**config.mk**
```make
export PLATFORM = asap7
export DESIGN_NAME = ram_stream_reader_flat
export DESIGN_NICKNAME = d
export VERILOG_FILES = /design/src/rtl/ram_stream_reader_pkg.sv /design/src/rtl/ram_stream_reader_if.sv /design/src/rtl/ram_stream_reader_rd_skid_buf.sv /design/src/rtl/ram_stream_reader.sv /design/src/flat_wrapper.sv
export SDC_FILE = /design/constraint.sdc
export NUM_CORES = 1
export LEC_CHECK = 0
export BUFFER_PORTS_ARGS = -buffer_cell BUFx2_ASAP7_75t_R
export CORE_MARGIN = 3
export CORE_UTILIZATION = 60
export CORNER = WC
export CTS_CLUSTER_DIAMETER = 20
export DETAILED_ROUTE_END_ITERATION = 6
export GPL_TIMING_DRIVEN = 0
export PLACE_DENSITY = 0.88
export SLEW_MARGIN = 20
export SYNTH_ARGS = -nofsm -noshare
export SYNTH_HDL_FRONTEND = slang
export SYNTH_SLANG_ARGS = --single-unit
export TNS_END_PERCENT = 100
```
**constraint.sdc**
```tcl
# times in ps, capacitances in fF
create_clock -name clk -period 1160 [get_ports clk]
set_clock_uncertainty 20 [all_clocks]
set_input_delay 116 -clock clk [delete_from_list [all_inputs] [get_ports clk]]
set_output_delay 116 -clock clk [all_outputs]
set_load 0.5 [all_outputs]
```
**src/rtl/ram_stream_reader_pkg.sv**
```systemverilog
// ram_stream_reader_pkg: shared widths, reader FSM states and buffer sizing
package ram_stream_reader_pkg;
  localparam int DEF_ADDR_W = 8;
  localparam int DEF_DATA_W = 8;
  localparam int DEF_RD_LAT = 1;
  typedef enum logic [1:0] {IDLE, RUN, DRAIN, FIN} rd_state_t;
  function automatic int buf_depth(input int lat);
    return lat + 1;
  endfunction
endpackage

```
**src/rtl/ram_stream_reader_if.sv**
```systemverilog
// ram_stream_reader_if: command, RAM read port and output stream of the reader
interface ram_stream_reader_if #(parameter int ADDR_W = 8, parameter int DATA_W = 8);
  logic              start;
  logic [ADDR_W-1:0] base_addr;
  logic [ADDR_W:0]   len;
  logic              busy;
  logic              done;
  logic              ram_re;
  logic [ADDR_W-1:0] ram_adr;
  logic [DATA_W-1:0] ram_dout;
  logic              m_valid;
  logic [DATA_W-1:0] m_data;
  logic              m_ready;
  modport master (
    input  start, base_addr, len, ram_dout, m_ready,
    output busy, done, ram_re, ram_adr, m_valid, m_data
  );
  modport slave (
    output start, base_addr, len, ram_dout, m_ready,
    input  busy, done, ram_re, ram_adr, m_valid, m_data
  );
endinterface

```
**src/rtl/ram_stream_reader_rd_skid_buf.sv**
```systemverilog
// rd_skid_buf: small FIFO that absorbs RAM words while the consumer stalls
module rd_skid_buf #(
  parameter int DEPTH = 2,
  parameter int DATA_W = 8
) (
  input  logic                         clk,
  input  logic                         rst,
  input  logic                         push,
  input  logic [DATA_W-1:0]            din,
  input  logic                         pop,
  output logic [DATA_W-1:0]            dout,
  output logic                         full,
  output logic                         empty,
  output logic [$clog2(DEPTH+1)-1:0]   count
);
  localparam int CW = $clog2(DEPTH + 1);
  localparam int PW = DEPTH > 1 ? $clog2(DEPTH) : 1;
  logic [DATA_W-1:0] mem [DEPTH];
  logic [PW-1:0] wp, rp;
  logic do_pop, do_push;
  assign empty = count == '0;
  assign full = count == CW'(DEPTH);
  assign dout = mem[rp];
  assign do_pop = pop && !empty;
  assign do_push = push && (!full || do_pop);
  always_ff @(posedge clk or posedge rst) begin
    if (rst) begin
      wp <= '0;
      rp <= '0;
      count <= '0;
      for (int i = 0; i < DEPTH; i++) mem[i] <= '0;
    end else begin
      if (do_push) mem[wp] <= din;
      if (do_push) wp <= wp == PW'(DEPTH - 1) ? '0 : wp + 1'b1;
      if (do_pop) rp <= rp == PW'(DEPTH - 1) ? '0 : rp + 1'b1;
      count <= count + CW'(do_push) - CW'(do_pop);
    end
  end
endmodule

```
**src/rtl/ram_stream_reader.sv**
```systemverilog
// ram_stream_reader: walks len RAM addresses from base and streams the words
module ram_stream_reader
  import ram_stream_reader_pkg::*;
#(
  parameter int ADDR_W = DEF_ADDR_W,
  parameter int DATA_W = DEF_DATA_W,
  parameter int RD_LAT = DEF_RD_LAT
) (
  input logic clk,
  input logic rst,
  ram_stream_reader_if.master bus
);
  localparam int DEPTH = buf_depth(RD_LAT);
  localparam int CW = $clog2(DEPTH + 1);
  rd_state_t state;
  logic [ADDR_W:0] rem;
  logic [ADDR_W-1:0] nxt, last;
  logic [RD_LAT-1:0] dl;
  logic [CW-1:0] ni, cnt;
  logic empty, full, pop, arrive;
  assign arrive = dl[RD_LAT-1];
  assign bus.m_valid = !empty;
  assign pop = bus.m_valid && bus.m_ready;
  // a word leaving this cycle frees its slot, which keeps one word per cycle
  assign bus.ram_re = state == RUN && (!full || pop) && (cnt + ni - CW'(pop)) < CW'(DEPTH);
  assign bus.ram_adr = bus.ram_re ? nxt : last;
  rd_skid_buf #(.DEPTH(DEPTH), .DATA_W(DATA_W)) u_buf (
    .clk(clk),
    .rst(rst),
    .push(arrive),
    .din(bus.ram_dout),
    .pop(pop),
    .dout(bus.m_data),
    .full(full),
    .empty(empty),
    .count(cnt)
  );
  always_ff @(posedge clk or posedge rst) begin
    if (rst) begin
      state <= IDLE;
      bus.busy <= 1'b0;
      bus.done <= 1'b0;
      rem <= '0;
      nxt <= '0;
      last <= '0;
      dl <= '0;
      ni <= '0;
    end else begin
      dl <= RD_LAT'({dl, bus.ram_re});
      ni <= ni + CW'(bus.ram_re) - CW'(arrive);
      if (bus.ram_re) begin
        last <= nxt;
        nxt <= nxt + 1'b1;
        rem <= rem - 1'b1;
      end
      case (state)
        IDLE: if (bus.start) begin
          nxt <= bus.base_addr;
          rem <= bus.len;
          state <= bus.len == '0 ? FIN : RUN;
          bus.busy <= 1'b1;
          bus.done <= bus.len == '0;
        end
        RUN: if (bus.ram_re && rem == (ADDR_W+1)'(1)) state <= DRAIN;
        DRAIN: if (ni == '0 && (cnt == '0 || (cnt == CW'(1) && pop))) begin
          state <= FIN;
          bus.done <= 1'b1;
        end
        default: begin
          state <= IDLE;
          bus.busy <= 1'b0;
          bus.done <= 1'b0;
        end
      endcase
    end
  end
endmodule
```
**src/flat_wrapper.sv**
```systemverilog
// flat-port wrapper written by rule: the top's interface ports become plain ports
module ram_stream_reader_flat import ram_stream_reader_pkg::*;
#(
  parameter int ADDR_W = DEF_ADDR_W,
  parameter int DATA_W = DEF_DATA_W,
  parameter int RD_LAT = DEF_RD_LAT
)
  (clk, rst, bus_start, bus_base_addr, bus_len, bus_ram_dout, bus_m_ready, bus_busy, bus_done, bus_ram_re, bus_ram_adr, bus_m_valid, bus_m_data);
  ram_stream_reader_if #(.ADDR_W(ADDR_W), .DATA_W(DATA_W)) bus_i ();
  input logic clk;
  input logic rst;
  input wire logic [$bits(bus_i.start)-1:0] bus_start;
  input wire logic [$bits(bus_i.base_addr)-1:0] bus_base_addr;
  input wire logic [$bits(bus_i.len)-1:0] bus_len;
  input wire logic [$bits(bus_i.ram_dout)-1:0] bus_ram_dout;
  input wire logic [$bits(bus_i.m_ready)-1:0] bus_m_ready;
  output wire logic [$bits(bus_i.busy)-1:0] bus_busy;
  output wire logic [$bits(bus_i.done)-1:0] bus_done;
  output wire logic [$bits(bus_i.ram_re)-1:0] bus_ram_re;
  output wire logic [$bits(bus_i.ram_adr)-1:0] bus_ram_adr;
  output wire logic [$bits(bus_i.m_valid)-1:0] bus_m_valid;
  output wire logic [$bits(bus_i.m_data)-1:0] bus_m_data;
  assign bus_i.start = bus_start;
  assign bus_i.base_addr = bus_base_addr;
  assign bus_i.len = bus_len;
  assign bus_i.ram_dout = bus_ram_dout;
  assign bus_i.m_ready = bus_m_ready;
  assign bus_busy = bus_i.busy;
  assign bus_done = bus_i.done;
  assign bus_ram_re = bus_i.ram_re;
  assign bus_ram_adr = bus_i.ram_adr;
  assign bus_m_valid = bus_i.m_valid;
  assign bus_m_data = bus_i.m_data;
  ram_stream_reader #(.ADDR_W(ADDR_W), .DATA_W(DATA_W), .RD_LAT(RD_LAT)) u_core (.clk(clk), .rst(rst), .bus(bus_i));
endmodule
```
### Word level (Yosys, flattened, before mapping)

Index checks and enable logic that the tools add are counted.
Widths: inputs -> output; s select.

| operators by class | value |
|---|---|
| $add $sub $neg | 10 |
| order comparisons | 4 |
| equal/unequal tests | 8 |
| multiplexer cells | 25 |
| bitwise gates (word level) | 4 |
| reduce and logical (&&, ||, !) cells | 22 |

Operator list:

| cell | count |
|---|---|
| $mux 8 | 8 |
| $mux 9 | 3 |
| $bwmux 16 | 1 |
| $eq 9x1->1 const B | 1 |
| $logic_and 1x1->1 | 9 |
| $logic_not 9->1 | 1 |
| $sub 9x1->9 const B | 1 |
| $add 8x1->8 const B | 1 |
| $demux 8 s1 | 1 |
| $mux 2 | 4 |
| $logic_not 2->1 | 3 |
| $pmux 2 s3 | 1 |
| $reduce_and 3->1 | 2 |
| $sub 2x1->2 | 3 |
| $mux 1 | 5 |
| $add 2x1->2 | 2 |
| $eq 2x1->1 const B | 2 |
| $eq 2x2->1 const B | 2 |
| $ge 2x2->1 const B | 2 |
| $ne 2x2->1 const B | 2 |
| $not 1->2 | 2 |
| $logic_or 1x1->1 | 3 |
| $pmux 1 s3 | 1 |
| $add 1x1->1 const B | 2 |
| other kinds (9) | 11 |

| storage, ports and cells | value |
|---|---|
| flip-flop bits (word level) | 52 |
| input bits | 29 |
| output and inout port bits | 20 |

### Depth between registers and ports, before layout

Gate-level depths: netlist (run 1).

| depth | value |
|---|---|
| word-level depth | 9 |
| gate-level depth with buffers | 10 |
| gate-level depth less buffers | 7 |

### By module

From an unflattened synthesis (run 1), not the netlist that was laid out.

| unflattened totals | value |
|---|---|
| cells, all modules | 347 |
| area, all modules | 49.062 sq um |

Modules (own cells, without submodules):

| module | instances | cells each | area each (sq um) | seq. area each (sq um) |
|---|---|---|---|---|
| ram_stream_reader | 1 | 202 | 29.204 | 12.131 |
| rd_skid_buf | 1 | 145 | 19.858 | 7.582 |

### Worst setup path after synthesis (run 1)

No wires, ideal clock.

| timing | value |
|---|---|
| kind | input -> output |
| from | input bus_m_ready |
| to | output bus_ram_adr[4] |
| arrival | 480.3 ps |
| required time | 1,024.0 ps |
| slack | 543.7 ps |
| cell stages on the path | 9 |
| path through | BUFx6f > OA21x2 > AO221x2 > XNOR2x1 > OR2x2 > BUFx12f > BUFx2 > NAND2x1 > OA21x2 |

| on the way | value |
|---|---|
| cells in the longest elaborated chain, start to end | 5 |

Ends and longest elaborated chain:

| item | line | RTL |
|---|---|---|
| from (decl) | flat_wrapper.sv:16 | `input wire logic [$bits(bus_i.m_ready)-1:0] bus_m_ready;` |
| $logic_and 1x1->1 (*) | ram_stream_reader.sv:23 | `assign pop = bus.m_valid && bus.m_ready;` |
| $sub 2x1->2 or $logic_or 1x1->1 (tied branches) | ram_stream_reader.sv:25 | `assign bus.ram_re = state == RUN && (!full \|\| pop) && (cnt + ni - CW'(pop)) < CW'(DEPTH);` |
| $lt 2x2->1 or $logic_and 1x1->1 (tied branches) | ram_stream_reader.sv:25 |  |
| $logic_and 1x1->1 (*) | ram_stream_reader.sv:25 |  |
| $mux 8 (*) | ram_stream_reader.sv:26 | `assign bus.ram_adr = bus.ram_re ? nxt : last;` |
| to (decl) | flat_wrapper.sv:20 | `output wire logic [$bits(bus_i.ram_adr)-1:0] bus_ram_adr;` |

Mark *: on every way between the ends. The rest lies on a longest branch, timed or not.

### Worst setup path in the final report (run 1)

| timing | value |
|---|---|
| from | register u_core.u_buf.count[0] |
| to | output bus_ram_adr[5] |

| on the way | value |
|---|---|
| cells in the longest elaborated chain, start to end | 7 |

Ends and longest elaborated chain:

| item | line | RTL |
|---|---|---|
| from (decl) | ram_stream_reader_rd_skid_buf.sv:14 | `output logic [$clog2(DEPTH+1)-1:0] count` |
| from (signal assigned) | ram_stream_reader_rd_skid_buf.sv:36 | `count <= count + CW'(do_push) - CW'(do_pop);` |
| branches (longest 5 deep; another with $add 2x2->2) | n/a |  |
| $logic_and 1x1->1 (*) | ram_stream_reader.sv:25 |  |
| $mux 8 (*) | ram_stream_reader.sv:26 |  |

Mark *: on every way between the ends.

==> metrics.yaml, run 1 <==
final_layout:
  fin_area_um2: 51.1
  fin_nets: 432
  drive_gt1_share_pct: 36.5
  post-route-util_pct: 75.3
  nFillCells: 365
  synthToLayoutAreaGrowth_pct: 20.3
  final_cells: 463
  diodes: 0
status:
  outcome: "finished clean"
synthesis:
  async_flop_share_pct: 100
  netlist_area_um2: 42.5
  yosysMostFrequentCell: "DFFASRHQNx1"
  yosysWarningCount: 1
  netlist-cell-type-count: 33
  syn_avg_cell_area_um2: 0.144
  synth_top_cell_area_share_pct: 46.4
  synth-seq-area-share_pct: 46.4
  synthFlopType: "DFFASRHQNx1"
  synth.area.top_cells: "DFFASRHQNx1, OA21x2, NAND2x1"
  synth_cells: 295
  synth_top_area_cell: "DFFASRHQNx1"
  synth_common_cells: "DFFASRHQNx1, INVx1, NAND2x1"
  synth-seq-cells: 52
timing:
  max_slew_margin_pct: 69.2
  tns_ps: 0
  worst_slew_pin_slew_ps: 98.5
  maxSlewViolCount: 0
  max_freq_mhz: 1310
  hold_slack_ps: 25.9
  layout_setup_ws_ps: 395
  fin_crit_sh_pct: 66.0
  finalSetupViolations: 0
  hold_viol: 0
  rsz0062_at_grt: "false"
  period_minus_slack_ps: 765
pwr:
  seq_power_share_pct: 48.5
  p_int_mw: 0.0458
  clkPwrFrac_pct: 24.6
  p_leak_nw: 570
  power_density_nw_per_um2: 1330
  p_total_mw: 0.0680
  ir_worst_vdd_v: 0.000405
  p_switching_mw: 0.0216
  combinationalPowerShare_pct: 26.9
  p_sw_share_pct: 31.8
clock_network:
  clockBufferDepth: 2
  cts_num_sinks: 52
  clk_pin_slew_worst_paths_ps: 72
  cts_resized: 0
  cts_max_level: 2
  cts_tree: "built"
  cts_setup_buffers: 0
  cts_buffers: 5
  clk_latency_ps: 86
  root_buffer: "BUFx2"
drt:
  wl_m4_um: 76
  wl_per_cell_um: 1.79
  routed_wl_um: 830
  drtPass1Iterations: 3
  drt_drc_violations_left: 0
  ant_nets: 0
  route.m3.wl_um: 377
  vias: 2913
  wl_m2_um: 306
  avgViaCountPerCell: 6.29
  drt-initial-drc-count: 84
setup_path:
  critPathKind: "flop to output pin"
  path_max_fanout: 10
  crit_path_end_kind: "output pin"
  slowest_delay_ps: 106
  cp_slowest_cell: "DFFASRHQNx1"
  cp_num_buf_inv: 4
  cp-start-kind: "flop"
  path_cells: "BUFx6f > OA21x2 > AO221x2 > XNOR2x1 > OR2x2 > BUFx12f > BUFx2 > NAND2x1 > OA21x2 > BUFx2"
  required_ps: 1024
  worstPathArrival_ps: 629
  cp_top_family: "buffers and inverters"
die:
  initial_core_util_pct: 62.6
  ioPinCount: 49
  die_h_um: 14.4
  fp.dieW_um: 14.4
  coreArea_um2: 67.8
  rows: 30
  dieArea_um2: 208
grt:
  grt_max_degree: 27
  overflow: 0
  grt_use_total_pct: 4.88
  grt_pass1_vias: 2694
  grt_first_pass_wirelength_mm: 1.34
placed_design:
  place_area_um2: 50.5
  placed_cells: 455
  io_buffer_count: 47
  dpl_worst_slack_ps: 488
  hpwl_um: 658
  gp_congestion: 0.543
job:
  maxCapViolations: 0
hold_path:
  worstHoldPathType: "primary input to asynchronous set/reset pin"
==> power by group through the flow <==
stage	Sequential, mW	Clock [mW]	Combinational, mW
finish	0.0330	0.0167	0.0183
global route	0.0331	0.0178	0.0196
CTS	0.0330	0.0168	0.0186
detailed placement	0.0340	0	0.0185
global placement	0.0341	0	0.0178
floorplan	0.0340	0	0.0120
==> timing repair <==
action | 4_1_cts | 5_1_grt
hold buffers | 1 | 0
endpoints found under the setup margin | 0 | 0
endpoints found under the hold margin | 2 | 0
==> area by class of cell <==
class / instances / area, um^2 / share of cell area, %
buffer: 21 / 2.11 / 4.14
clock buffer: 5 / 0.365 / 0.714
tie: 52 / 2.27 / 4.45
sequential: 52 / 19.7 / 38.6
clock inverter: 2 / 0.146 / 0.285
multi-input combinational: 187 / 19.0 / 37.2
timing repair buffer: 50 / 4.08 / 7.99
inverter: 34 / 1.62 / 3.17
tap: 60 / 1.75 / 3.43
==> layout by cell type (no fill, tap or decap), drive strengths merged <==
cell / instances
NAND2: 33
XNOR2: 5
AND3: 4
AOI21: 8
OR2: 3
OR5: 1
TIEHI: 52
BUF: 76
AOI221: 1
AO32: 5
OR3: 12
XOR2: 6
AOI211: 1
OR4: 5
AOI22: 1
AND2: 17
DFFASRHQN: 52
AND4: 2
INV: 36
NOR2: 8
OA21: 32
OAI21: 3
OA211: 4
NOR3: 2
AO221: 4
AO21: 30
==> cells by family after synthesis <==
group                     after synthesis  share of synthesized area [%]
other                                   1                          0.103
AOI/OAI and AO/OA                      89                           22.0
buffers and inverters                  55                           8.72
xor gates and xnor gates               11                           4.19
DFF                                    52                           46.4
and+or+nand+nor                        87                           18.6
==> routing by layer <==
layer | up-vias | share of wire (%) | GRT usage (%)
M3 | 166 | 45 | 9.00
M4 | 43 | 9.2 | 1.43
M2 | 1564 | 37 | 10.8
M6 | 0 | 0 | 0
M5 | 0 | 8.3 | 2.63
M7 | - | 0 | 0
M1 | 1140 | - | -
==> path summary, 6_finish.rpt <==
kind	from	end	slack [ps]	cells past startpoint
max	u_core.u_buf.count[0]	bus_ram_adr[5]	395	10
min	rst	u_core.last[1]	26	3
max reg2reg	u_core.u_buf.count[0]	u_core.last[5]	602	9
min reg2reg	u_core.last[6]	u_core.last[6]	57	1
max in group asynchronous	rst	u_core.u_buf.wp	1015	4
min in group clk	bus_len[2]	u_core.rem[2]	31	3
==> registers in the layout, summed over array words and instances, names as in the netlist <==
| register | cells |
|---|---|
| u_core.u_buf.mem | 16 |
| u_core.ni | 2 |
| u_core.nxt | 8 |
| u_core.arrive | 1 |
| u_core.rem | 9 |
| u_core.u_buf.count | 2 |
| u_core.bus.done | 1 |
| u_core.state | 2 |
| u_core.last | 8 |
| u_core.bus.busy | 1 |
| u_core.u_buf.wp | 1 |
| u_core.u_buf.rp | 1 |
==> worst min-delay path, stage by stage <==
cell and delay, ps:
BUFx2 23, BUFx2 29, INVx3 18
(Power assumes the default switching activity.)
==> run 2, diff against run 1 <==
--- a/config.mk
+++ b/config.mk
@@ -5,14 +5,15 @@
 export SDC_FILE = /design/constraint.sdc
 export NUM_CORES = 1
 export LEC_CHECK = 0
+export ABC_AREA = 1
 export BUFFER_PORTS_ARGS = -buffer_cell BUFx2_ASAP7_75t_R
 export CORE_MARGIN = 3
-export CORE_UTILIZATION = 60
+export CORE_UTILIZATION = 58
 export CORNER = WC
 export CTS_CLUSTER_DIAMETER = 20
 export DETAILED_ROUTE_END_ITERATION = 6
 export GPL_TIMING_DRIVEN = 0
-export PLACE_DENSITY = 0.88
+export PLACE_DENSITY = 0.86
 export SLEW_MARGIN = 20
 export SYNTH_ARGS = -nofsm -noshare
 export SYNTH_HDL_FRONTEND = slang
==> constraint.sdc (replaced) <==
# times in ps, capacitances in fF
create_clock -name clk -period 745 [get_ports clk]
set_clock_uncertainty 20 [all_clocks]
set_input_delay 74.5 -clock clk [delete_from_list [all_inputs] [get_ports clk]]
set_output_delay 74.5 -clock clk [all_outputs]
set_load 0.5 [all_outputs]
==> metrics.yaml, run 2 <==
grt:
  grt_first_pass_wirelength_mm: 1.47  # +9.9%
  grt_pass1_vias: 3032  # +13%
  grt_max_degree: 19  # -30%
  overflow: 0  # unchanged
  grt_use_total_pct: 5.25  # +0.37 points
final_layout:
  fin_nets: 469  # +8.6%
  diodes: 0  # unchanged
  post-route-util_pct: 74.9  # -0.44 points
  drive_gt1_share_pct: 32.2  # -4.3 points
  final_common_cell: "BUFx2"
  regMostFlops: "u_core.u_buf.mem"
  synthToLayoutAreaGrowth_pct: 22.3
  final_cell_mix: "BUFx2, DFFASRHQNx1, TIEHIx1"
  top_regs: "u_core.u_buf.mem x16, u_core.rem x9"
  largest_reg_flops: 16  # unchanged
drt:
  ant_nets: 0  # unchanged
  wl_per_cell_um: 1.83  # +1.8%
  avgViaCountPerCell: 6.20  # -1.4%
  drt_drc_violations_left: 0  # unchanged
  routed_wl_um: 918  # +11%
  route.m3.wl_um: 437  # +16%
  drtPass1Iterations: 3  # unchanged
  vias: 3120  # +7.1%
  wl_m4_um: 101  # +33%
  wl_m2_um: 309  # +0.98%
  drt-initial-drc-count: 84  # unchanged
clock_network:
  clk_pin_slew_worst_paths_ps: 74  # +2 ps
  clk_latency_ps: 87  # about the same
  root_buffer: "BUFx2"
  cts_num_sinks: 52  # unchanged
  cts_buffers: 5  # unchanged
  clockBufferDepth: 2  # unchanged
  cts_max_level: 2  # unchanged
  cts_resized: 0  # unchanged
  cts_tree: "built"
die:
  rows: 31  # +3.3%
  initial_core_util_pct: 61.2  # -1.4 points
  fp.dieW_um: 14.8  # +2.6%
  ioPinCount: 49  # unchanged
  coreArea_um2: 73.2  # +8.0%
  dieArea_um2: 219  # +5.3%
  die_h_um: 14.8  # +2.6%
synthesis:
  yosysWarningCount: 1  # unchanged
  yosysMostFrequentCell: "DFFASRHQNx1"
  synth_top_cell_area_share_pct: 44.0  # -2.4 points
  netlist-cell-type-count: 31  # -6.1%
  synth_cells: 315  # +6.8%
  async_flop_share_pct: 100  # unchanged
  synth-seq-cells: 52  # unchanged
  synth-seq-area-share_pct: 44.0  # -2.4 points
  netlist_area_um2: 44.8  # +5.6%
  synthFlopType: "DFFASRHQNx1"
  synth.area.top_cells: "DFFASRHQNx1, NAND2x1, NOR2x1"
  syn_avg_cell_area_um2: 0.142  # -1.1%
  synth_top_area_cell: "DFFASRHQNx1"
  synth_common_cells: "DFFASRHQNx1, NAND2x1, INVx1"
job:
  maxCapViolations: 0  # unchanged
pwr:
  p_leak_nw: 507  # -11%
  p_sw_share_pct: 40.1  # +8.3 points
  combinationalPowerShare_pct: 57.7  # +31 points
  ir_worst_vdd_v: 0.00231  # +470%
  clkPwrFrac_pct: 7.7  # -17 points
  power_density_nw_per_um2: 7440  # +460%
  seq_power_share_pct: 34.6  # -14 points
  p_int_mw: 0.244  # +430%
  p_switching_mw: 0.164  # +660%
hold_path:
  worstHoldPathType: "primary input to flop"
setup_path:
  cp-start-kind: "flop"
  path_max_fanout: 11  # +1
  worstPathArrival_ps: 527  # -102 ps
  crit_path_end_kind: "output pin"
  critPathKind: "flop to output pin"
  required_ps: 651  # -374 ps
timing:
  maxSlewViolCount: 0  # unchanged
  finalSetupViolations: 0  # unchanged
  rsz0062_at_grt: "false"
  max_slew_margin_pct: 63.8  # -5.4 points
  max_freq_mhz: 1610
  fin_crit_sh_pct: 83.4
  hold_viol: 0  # unchanged
  layout_setup_ws_ps: 123  # -272 ps
  worst_slew_pin_slew_ps: 116  # +17.2 ps
  tns_ps: 0  # unchanged
  period_minus_slack_ps: 622
  hold_slack_ps: 6.91  # -19.0 ps
placed_design:
  hpwl_um: 739  # +12%
  io_buffer_count: 47  # unchanged
  dpl_worst_slack_ps: 228  # -260 ps
  gp_congestion: 0.563  # +3.7%
status:
  outcome: "finished clean"
==> run 2: repair_timing <==
item	4_1_cts	5_1_grt
setup buffers	0	0
endpoints found under the hold margin	31	2
hold buffers	16	2
==> run 2: worst paths after layout <==
kind / startpoint / endpoint / slack [ps] / cells after the start
worst min register to register: u_core.nxt[7] / u_core.nxt[7] / 61 / 1
max in group asynchronous: rst / u_core.u_buf.mem[6] / 529 / 6
min in group asynchronous: rst / u_core.bus.busy / 24 / 4
worst max register to register: u_core.u_buf.count[1] / u_core.rem[7] / 278 / 8
worst min-delay path: bus_base_addr[7] / u_core.nxt[7] / 7 / 4
worst max-delay path: u_core.u_buf.count[1] / bus_ram_adr[4] / 123 / 8
==> run 2: final cells by class <==
| cell class | instances | area, um^2 |
|---|---|---|
| sequential | 52 | 19.7 |
| tie | 52 | 2.27 |
| timing repair buffer | 67 | 5.21 |
| buffer | 14 | 1.74 |
| inverter | 36 | 1.69 |
| multi-input combinational | 212 | 21.7 |
| tap | 62 | 1.81 |
| fill | 394 | 18.4 |
| clock buffer | 6 | 0.569 |
| clock inverter | 2 | 0.160 |
==> run 2: per-layer routing <==
layer	vias to the layer above	share of wire, %	track usage (%)
M7	-	0	0
M4	41	11	1.79
M2	1682	34	11.3
M3	190	48	9.98
M6	0	0	0
M1	1207	-	-
M5	0	7.6	2.64
==> run 2: per-stage QoR <==
step	power, mW	std cells	area [um^2]
4_1_cts	0.411	501	54.7
6_report	0.408	503	54.8
5_1_grt	0.428	503	54.8
3_5_place_dp	0.379	477	52.8
2_1_floorplan	0.331	366	47.1
3_3_place_gp	0.373	475	52.3
==> run 2: cells by family after synthesis <==
| kind of cell | Yosys count | share of synthesized area (%) |
|---|---|---|
| buffers and inverters | 50 | 7.58 |
| XOR/XNOR | 15 | 5.50 |
| other | 1 | 0.0976 |
| AND/OR/NAND/NOR | 128 | 26.5 |
| AO/OA/AOI/OAI | 69 | 16.3 |
| flip-flops | 52 | 44.0 |
==> run 2: power groups by stage <==
stage | registers (mW) | clock network [mW] | logic, mW
2_1_floorplan | 0.140 | 0 | 0.192
3_3_place_gp | 0.142 | 0 | 0.231
3_5_place_dp | 0.143 | 0 | 0.236
4_1_cts | 0.141 | 0.0317 | 0.238
5_1_grt | 0.144 | 0.0334 | 0.251
6_report | 0.141 | 0.0314 | 0.235
==> run 2: worst max-delay path, cell delays in order (launching register included) <==
cell	delay (ps)
DFFASRHQNx1	137
XNOR2x2	76
AOI21x1	27
INVx1	19
AOI21x1	28
BUFx4f	49
BUFx12f	38
AO21x1	34
BUFx2	29
